### src/rtl/serialtopar_align.sv
// Bit-clock serial-to-parallel converter that finds its own word boundary by comma search.
// Define SERIALTOPAR_SLIP_EN to drop lock after SLIP_MAX consecutive misaligned commas.
module serialtopar_align #(
   parameter int               WIDTH    = 8,
   parameter logic [WIDTH-1:0] COMMA    = 8'hBC,
   parameter int               LOCK_CNT = 4,
   parameter int               SLIP_MAX = 3
) (
   input  logic             clk_nf,
   input  logic             reset,
   input  logic             in,
   output logic [WIDTH-1:0] data_par,
   output logic             valid_par,
   output logic             word_stb,
   output logic             locked
);
   localparam int PW = $clog2(WIDTH);
   localparam int CW = $clog2(LOCK_CNT + 1);
   localparam logic [PW-1:0] PHASE_LAST = PW'(WIDTH - 1);
   localparam logic [CW-1:0] CNT_LOCK   = CW'(LOCK_CNT);
   localparam logic [CW-1:0] CNT_LAST   = CW'(LOCK_CNT - 1);

   if (WIDTH < 2 || LOCK_CNT < 1 || SLIP_MAX < 1) begin : g_bad_params
      $error("serialtopar_align: needs WIDTH>=2, LOCK_CNT>=1, SLIP_MAX>=1");
   end

   typedef enum logic [1:0] {HUNT, VERIFY, LOCKED} state_t;

   state_t           state, state_nxt;
   logic [WIDTH-2:0] buffer;
   logic [WIDTH-1:0] shift_reg;
   logic [PW-1:0]    phase, phase_nxt;
   logic [CW-1:0]    comma_cnt, comma_cnt_nxt;
   logic             is_comma, boundary, word_out;

`ifdef SERIALTOPAR_SLIP_EN
   localparam int SW = $clog2(SLIP_MAX + 1);
   localparam logic [SW-1:0] SLIP_LAST = SW'(SLIP_MAX - 1);
   logic [SW-1:0] slip_cnt, slip_cnt_nxt;
`endif

   assign shift_reg = {buffer, in};
   assign is_comma  = (shift_reg == COMMA);
   assign boundary  = (phase == PHASE_LAST);
   assign word_out  = boundary && (state != HUNT);
   assign locked    = (state == LOCKED);

   always_ff @(posedge clk_nf or posedge reset) begin
      if (reset) state <= HUNT;
      else       state <= state_nxt;
   end

   always_comb begin
      // NOTE: every output of this block gets a default first, so no path can infer a latch.
      state_nxt     = state;
      phase_nxt     = boundary ? '0 : phase + 1'b1;
      comma_cnt_nxt = comma_cnt;
`ifdef SERIALTOPAR_SLIP_EN
      slip_cnt_nxt  = slip_cnt;
`endif
      case (state)
         HUNT: begin
            if (is_comma) begin
               phase_nxt     = '0;
               comma_cnt_nxt = CW'(1);
               state_nxt     = (LOCK_CNT == 1) ? LOCKED : VERIFY;
            end
         end
         VERIFY: begin
            if (boundary) begin
               if (is_comma) begin
                  if (comma_cnt != CNT_LOCK) comma_cnt_nxt = comma_cnt + 1'b1;
                  if (comma_cnt == CNT_LAST) state_nxt = LOCKED;
               end else begin
                  comma_cnt_nxt = '0;
                  state_nxt     = HUNT;
               end
            end
         end
         LOCKED: begin
`ifdef SERIALTOPAR_SLIP_EN
            // An aligned comma wins over a coincident slip and clears the count.
            if (is_comma) begin
               if (boundary) begin
                  slip_cnt_nxt = '0;
               end else if (slip_cnt == SLIP_LAST) begin
                  slip_cnt_nxt  = '0;
                  comma_cnt_nxt = '0;
                  state_nxt     = HUNT;
               end else begin
                  slip_cnt_nxt = slip_cnt + 1'b1;
               end
            end
`endif
         end
         default: state_nxt = HUNT;
      endcase
   end

   always_ff @(posedge clk_nf or posedge reset) begin
      if (reset) begin
         buffer    <= '0;
         phase     <= '0;
         comma_cnt <= '0;
         data_par  <= '0;
         valid_par <= 1'b0;
         word_stb  <= 1'b0;
`ifdef SERIALTOPAR_SLIP_EN
         slip_cnt  <= '0;
`endif
      end else begin
         // NOTE: state registers use non-blocking assignment so every flop samples pre-edge values.
         buffer    <= shift_reg[WIDTH-2:0];
         phase     <= phase_nxt;
         comma_cnt <= comma_cnt_nxt;
         word_stb  <= word_out;
`ifdef SERIALTOPAR_SLIP_EN
         slip_cnt  <= slip_cnt_nxt;
`endif
         if (word_out) begin
            data_par  <= shift_reg;
            valid_par <= (state == LOCKED) && !is_comma;
         end
         // Leaving LOCKED (or never reaching it) forces valid low; data_par holds.
         if (state_nxt != LOCKED) valid_par <= 1'b0;
      end
   end

endmodule

### config.mk
export PLATFORM = asap7
export DESIGN_NAME = serialtopar_align
export DESIGN_NICKNAME = d
export VERILOG_FILES = /design/src/rtl/serialtopar_align.sv
export SDC_FILE = /design/constraint.sdc
export NUM_CORES = 1
export LEC_CHECK = 0
export ABC_CLOCK_PERIOD_IN_PS = 250
export BUFFER_PORTS_ARGS = -buffer_cell BUFx2_ASAP7_75t_R
export CORE_MARGIN = 1
export CORE_UTILIZATION = 54
export CORNER = TC
export CTS_BUF_LIST = BUFx4_ASAP7_75t_R BUFx8_ASAP7_75t_R
export DETAILED_ROUTE_END_ITERATION = 10
export PLACE_DENSITY_LB_ADDON = 0.2
export REMOVE_ABC_BUFFERS = 1
export SYNTH_ARGS = -nofsm -noshare
export SYNTH_HDL_FRONTEND = slang
export SYNTH_SLANG_ARGS = --single-unit
### constraint.sdc
# times in ps, capacitances in fF
create_clock -name clk_nf -period 250 [get_ports clk_nf]
set_clock_uncertainty 15 [all_clocks]
set_input_delay 25 -clock clk_nf [delete_from_list [all_inputs] [get_ports clk_nf]]
set_output_delay 25 -clock clk_nf [all_outputs]
set_load 1 [all_outputs]
# == Word-level counts from Yosys, hierarchy flattened ==
# Index checks and enable logic that the tools add are counted.
# op_classes
n_reduce_logical,8
n_addsub,2
n_eq_ne,10
mux,15
# ops
op,n
3-bit 2-to-1 mux,7
"8-bit == test, second input constant",1
2-bit 2-to-1 mux,4
"3-bit by 1-bit adder with 3-bit output, second input constant",2
"2-bit inequality test, second input constant",3
"3-bit inequality test, second input constant",2
2-bit one-hot mux with 3 select lines,1
3-bit one-hot mux with 2 select lines,1
2-bit nonzero test,3
4-bit AND reduction,1
"3-bit by 2-bit == test with 1-bit output, second input constant",1
"3-bit == test, second input constant",1
"2-bit by 1-bit == test with 1-bit output, second input constant",1
"2-bit == test, second input constant",1
1-bit logical AND,2
2-bit zero test,1
1-bit 2-to-1 mux,2
1-bit zero test,1
# word_totals
register_bits,25
in_bits,3
out_inout_bits,11

# == Logic depth before layout (Yosys ltp) ==
# Gate-level depths: netlist (run 1).
# depth
word_depth,7
mapped_depth,6
ltp_nobuf,5

# == Worst setup path after synthesis (run 1) ==
# OpenSTA, ideal clock, no wires.
# synth_timing
path_kind,register to register
startpoint,register phase[0]
endpoint,register data_par[1]
setup_time_ps,18.8
arrival_ps,225.4
path_stages_with_launch,6
required_ps,216.2
setup_slack_ps,-9.2
n_path_buf,1
path_cell_list,DFFASRHQNx1 > OR3x2 > AO21x1 > INVx2 > BUFx3 > OA21x2
# synth_between
elab_chain_len,2
# synth_rtl
element,line_no,text
"start, declared",32,"logic [PW-1:0] phase, phase_nxt;"
"start signal, assigned",114,phase <= phase_nxt;
3-bit == test,44,assign boundary = (phase == PHASE_LAST);
1-bit logical AND,45,assign word_out = boundary && (state != HUNT);
net word_out,34,"logic is_comma, boundary, word_out;"
"end signal, assigned",121,data_par <= shift_reg;
"end, declared",12,"output logic [WIDTH-1:0] data_par,"
# The timed path passes the listed nets, and every way through them passes these cells.
# A chain may end at the register's enable or synchronous reset.

# == Worst setup path in the final report (run 1) ==
# layout_timing
startpoint,register phase[2]
endpoint,register comma_cnt[1]
# layout_between
elab_chain_len,3
# layout_rtl
element,line_no,text
3-bit == test,44,
2-bit inequality test (no source line),-,
4-bit AND reduction (no source line),-,
"end signal, assigned",115,comma_cnt <= comma_cnt_nxt;
"end, declared",33,"logic [CW-1:0] comma_cnt, comma_cnt_nxt;"
# Every way passes these cells.

==> results of run 1 <==
## logic make-up (layout without fill, tap and decap cells)
group           Yosys count  in the layout  share of synthesized area
compound gates           20             20                      0.131
simple gates             32             32                      0.193
buf+inv                  24             60                     0.0702
other cells               1             25                    0.00273
xor+xnor                  1              1                     0.0100
flops                    25             25                      0.593
## repair_timing
action,in CTS,in global routing
hold buffers,5,0
endpoints found under the hold margin,27,0
setup buffers,0,2
gates resized for setup,0,3
setup endpoints to repair,0,9
## state kept, by name (all words and copies together), names as in the netlist
name       count
word_stb       1
valid_par      1
data_par       8
phase          3
state          2
comma_cnt      3
buffer         7
## worst min-delay path, delay by kind of cell
kind	cells	cell delay, ps
buf+inv	4	71
## power groups by stage
stage	Clock (mW)	Combinational (mW)	Sequential [mW]
global route	0.0650	0.117	0.141
detailed placement	0	0.106	0.143
finish	0.0606	0.112	0.139
global placement	0	0.105	0.142
CTS	0.0618	0.108	0.140
floorplan	0	0.0673	0.143
## per-layer routing
layer	track usage	up-vias	part of all wire
M6	0	0	0
M5	0.0185	0	0.020
M2	0.132	592	0.39
M3	0.118	48	0.49
M1	-	416	-
M7	0	-	0
M4	0.0188	8	0.084
## per-stage QoR
stage,std cells,hold WS [ps],setup WS [ps],power [mW]
2_1_floorplan,126,-0.376,-7.54,0.211
3_3_place_gp,190,19.5,5.85,0.247
3_5_place_dp,190,19.7,2.89,0.249
4_1_cts,199,7.87,1.64,0.310
5_1_grt,201,7.69,-2.84,0.324
6_report,201,9.04,4.50,0.312
## worst paths after layout
| kind | from | end | slack [ps] | cells past startpoint |
|---|---|---|---|---|
| worst min register to register | buffer[4] | buffer[5] | 43 | 1 |
| min in group asynchronous | reset | comma_cnt[1] | 15 | 5 |
| max in group asynchronous | reset | buffer[2] | 182 | 5 |
| worst min-delay path | in | buffer[0] | 9 | 4 |
| worst max-delay path | phase[2] | comma_cnt[1] | 4 | 5 |
| worst max register to register | phase[2] | comma_cnt[1] | 4 | 5 |
## placed cells by master (no fill, tap or decap), types with 2 or more instances in the layout
cell type    synthesis  final
AO21x1               4      4
BUFx4                0      3
NAND2x1             11     11
OA21x2              10     10
AND2x2               5      5
TIEHIx1              1     25
INVx1               21     21
NOR2x1               7      7
AND3x1               5      4
BUFx2                0     18
BUFx3                1     15
DFFASRHQNx1         25     25
AO32x1               2      2
## layout make-up
cell class              instances  area, um2  area share
multi-input cells              53       5.47       0.258
repair buffers                 33       2.62       0.124
flip-flops and latches         25       9.48       0.447
tie cells                      25       1.09      0.0515
clock buffers                   3      0.306      0.0144
well taps                      38       1.11      0.0522
inverters                      23       1.05      0.0495
clock inverters                 1     0.0875     0.00412
==> metrics.txt, run 1 <==
total M4 wirelength after detailed routing=around 21 um; routed via count=1064; net count of the finished layout=roughly 170; primary flip-flop cell chosen by synthesis mapping=DFFASRHQNx1; final worst-path cycle share=0.982; deepest clock path buffer count=2; total track usage=0.0588; total congestion overflow=0; critical-path cell with the highest stage delay=DFFASRHQNx1; wire length after detailed routing=approximately 250 um; cell chain of the critical path=OR3x2 > OR3x1 > AO21x2 > NAND2x1 > AO32x1; setup repair after global routing missed its margin=true; Worst path top cell family by delay=simple AND/OR/NAND/NOR gates; worst slew slack as a fraction of its limit=0.775; most repeated cell in the gate-level netlist after synthesis=DFFASRHQNx1; M3 wirelength from detailed routing=123 um; number of filler cells placed in the layout=147; area of the die=55.4 um2; status=finished clean; CTS root buffer=BUFx4; portion of the post-synthesis area used by sequential elements=0.593; internal power=0.214 mW; first-pass GRT wire length=426 um; startpoint-to-endpoint class of the critical path=reg2reg; portion of synthesized cell area occupied by the leading cell type=0.593; number of max-cap violations=0; Post-synth top cells=DFFASRHQNx1, INVx1, NAND2x1; detailed-routing wirelength on M2=98 um; highest clock rate=4070 MHz; final setup violation count=0; global placer's final weighted congestion=0.499; WL per Instance=1.24 um; Yosys Warn Count=1; switch share=0.312; number of max-slew violations in the final report=0; Critical Path Source Type=flip-flop; via-per-instance ratio=5.29; DIE WIDTH=between 7 and 8 um; delay of the slowest cell on the worst path=~65 ps; Hold WC Path Type=in2reg; fraction of layout cells with a size suffix above 1=0.362; Slew @ Worst Pin=roughly 72 ps; aggregate negative setup slack=0 ps; async set-or-reset flop fraction in the synthesized netlist=1.00; crit path DAT=268 ps; worst skew pair latency=54 ps; I/O Pins=14; number of antenna diodes=0; Clock Power Share=0.195; number of sinks handled by clock tree synthesis=25; Placeable Area=27.7 um2; final core area utilization=0.766; leakage=15.1 nW; clock slew seen by the registers of the worst setup and hold paths=27 ps; initial standard-cell utilization of the core=0.577; critical path fanouts, max=4; count of buffer and inverter cells on the critical path=0; DR DRC count=0; post-synthesis register bit count=25; maximum number of pins on one net before global-route repair=26; number of iterations in the first detailed-routing pass=2; Post-Syn Instances=103; via count of the first global-routing pass=slightly above 1000; H-tree depth=1; combined area of all synthesized cells=16.0 um2; critical path capture point type=flip-flop; cell taking the most area after synthesis=DFFASRHQNx1; row count=19; average size of a mapped cell=0.155 um2; Distinct cells, synth=21; Iteration-0 DRC Markers=a little over 40; relative contribution of sequential cells to total power=0.448; fraction of power consumed by combinational cells=0.358; worst voltage drop across the vdd grid=about 8.5 mV; DP Wirelength=183 um; placed cell area=slightly above 20 um2; Fin. Hold Viols=0; TritonCTS clock tree=done; I/O Buffers=13; final worst path period need=246 ps; sw power=0.0973 mW; post-route cell area=around 21 um2; layout overhead on the synthesized area=32.6%; pwr/cell area=between 10000 and 15000 mW/mm2; height of the die=7.44 um; biggest area contributors in the synthesized netlist=DFFASRHQNx1, OA21x2, NAND2x1, INVx1, NOR2x1; Detail Route Antenna Nets=0; CTS buffer count=3; Req. time, crit path=~270 ps
Note: power is estimated with default switching activity, not from simulation.
==> inputs of run 2 (changes only) <==
--- a/config.mk
+++ b/config.mk
@@ -7,7 +7,7 @@
 export LEC_CHECK = 0
 export ABC_CLOCK_PERIOD_IN_PS = 250
 export BUFFER_PORTS_ARGS = -buffer_cell BUFx2_ASAP7_75t_R
-export CORE_MARGIN = 1
+export CORE_MARGIN = 2.5
 export CORE_UTILIZATION = 54
 export CORNER = TC
 export CTS_BUF_LIST = BUFx4_ASAP7_75t_R BUFx8_ASAP7_75t_R
==> metrics.txt, run 2 (synthesis results as in run 1) <==
worst slew slack as a fraction of its limit=0.767; status=finished clean; number of non-filler instances in the completed layout=between 200 and 250; fraction of layout cells with a size suffix above 1=0.399; setup slack on the worst flop-to-flop path=1 ps; sw power=0.102 mW; crit path DAT=285 ps; final worst-path cycle share=0.996; Detail Route Antenna Nets=0; final setup violation count=0; critical path capture point type=flip-flop; count of cells along the worst hold path=4; clock slew seen by the registers of the worst setup and hold paths=28 ps; number of iterations in the first detailed-routing pass=2; net count of the finished layout=172; worst skew pair latency=55 ps; final worst path period need=around 250 ps; setup repair after global routing missed its margin=true; cell depth of the worst flop-to-flop path=6; aggregate negative setup slack=0 ps; critical path fanouts, max=6; startpoint of the most critical register-to-register path=buffer[3]; area of the die=109 um2; WL per Instance=1.47 um; Placed Instances=between 150 and 200; TritonCTS clock tree=done; wire length after detailed routing=303 um; commonest cells after routing, fill and taps aside=DFFASRHQNx1, TIEHIx1, INVx1, BUFx2, BUFx3; layout overhead on the synthesized area=37.4%; leakage=approximately 16 nW; deepest clock path buffer count=2; Placeable Area=27.7 um2; via-per-instance ratio=5.52; registers with the most flip-flops=data_par (8), buffer (7); total track usage=0.0336; number of max-cap violations=0; H-tree depth=1; I/O Pins=14; worst hold path endpoint=buffer[0]; Biggest register=data_par; I/O Buffers=13; global placer's final weighted congestion=0.470; launch point of the worst hold path=in; max reg flops=8; initial standard-cell utilization of the core=0.577; height of the die=around 10 um; Slew @ Worst Pin=74.5 ps; number of max-slew violations in the final report=0; Critical Path Source Type=flip-flop; CTS buffer count=3; startpoint-to-endpoint class of the critical path=reg2reg; pwr/cell area=around 15000 mW/mm2; worst voltage drop across the vdd grid=8.84 mV; total congestion overflow=0; switch share=0.318; Hold WC Path Type=in2reg; row count=19; relative contribution of sequential cells to total power=0.434; internal power=0.219 mW; Iteration-0 DRC Markers=42; maximum number of pins on one net before global-route repair=26; endpoint of the worst-slack reg-to-reg timing path=comma_cnt[1]; DR DRC count=0; number of antenna diodes=0; first-pass GRT wire length=approximately 480 um; via count of the first global-routing pass=1018; number of sinks handled by clock tree synthesis=25; DIE WIDTH=10.4 um; CTS root buffer=BUFx4; Fin. Hold Viols=0; overall power after layout=0.321 mW; DP Wirelength=210 um; Req. time, crit path=286 ps; routed via count=1138; Clock Power Share=0.193; highest clock rate=4020 MHz; final core area utilization=0.793; fraction of power consumed by combinational cells=0.373
-- run 2: cell types whose count changed in the layout (fill, tap and decap cells not counted), sizes merged --
cell,previous run,this run
BUF,36,41
-- run 2: critical path, cell delays in order (launching register included) --
cell and delay (ps):
DFFASRHQNx1 71, INVx2 16, AND5x2 47, BUFx6f 21, NAND3x2 16, AO22x1 29
AO32x1 29
-- run 2: worst max path at each step --
| stage | startpoint | to |
|---|---|---|
| after CTS | buffer[3] | comma_cnt[2] |
| after global routing | buffer[3] | comma_cnt[1] |
| final | buffer[3] | comma_cnt[1] |
| after detailed placement | buffer[0] | comma_cnt[1] |
| after global placement | phase[2] | comma_cnt[1] |
| after floorplan | phase[0] | comma_cnt[1] |
-- run 2: metrics by stage --
stage | setup slack, ps | hold WS (ps) | instance area (um2)
2_1_floorplan | -7.54 | -0.376 | 17.0
3_3_place_gp | 3.44 | 19.6 | 20.1
3_5_place_dp | 0.301 | 19.8 | 20.1
4_1_cts | -0.816 | 7.81 | 21.3
5_1_grt | -5.25 | 8.74 | 22.0
6_report | 1.10 | 8.81 | 22.0
-- run 2: layout make-up --
| type | instances | area, um2 |
|---|---|---|
| Timing Repair Buffer | 38 | 3.18 |
| Clock buffer | 3 | 0.306 |
| Tie cell | 25 | 1.09 |
| Tap cell | 38 | 1.11 |
| Multi-Input combinational cell | 53 | 5.66 |
| Sequential cell | 25 | 9.48 |
| Clock inverter | 1 | 0.0875 |
| Fill cell | 129 | 5.73 |
| Inverter | 23 | 1.06 |
-- run 2: metal layers --
metal / wire length [um] / track usage
M2: 105 / 0.0684
M3: 160 / 0.0701
M4: 30 / 0.0145
M5: 6 / 0.00992
M6: 0 / 0
M7: 0 / 0
-- run 2: power by group through the flow --
stage | clock network [mW] | logic (mW) | registers, mW
after CTS | 0.0619 | 0.111 | 0.140
after global placement | 0 | 0.107 | 0.142
after global routing | 0.0652 | 0.126 | 0.141
after detailed placement | 0 | 0.109 | 0.143
final | 0.0621 | 0.120 | 0.139
after floorplan | 0 | 0.0673 | 0.143
-- run 2: timing repair --
action | 4_1_cts | 5_1_grt
gates resized for setup | 3 | 3
hold buffers | 5 | 0
gates cloned | 0 | 0
setup buffers | 3 | 5
pin swaps | 2 | 4
endpoints found under the hold margin | 27 | 0
endpoints found under the setup margin | 2 | 12
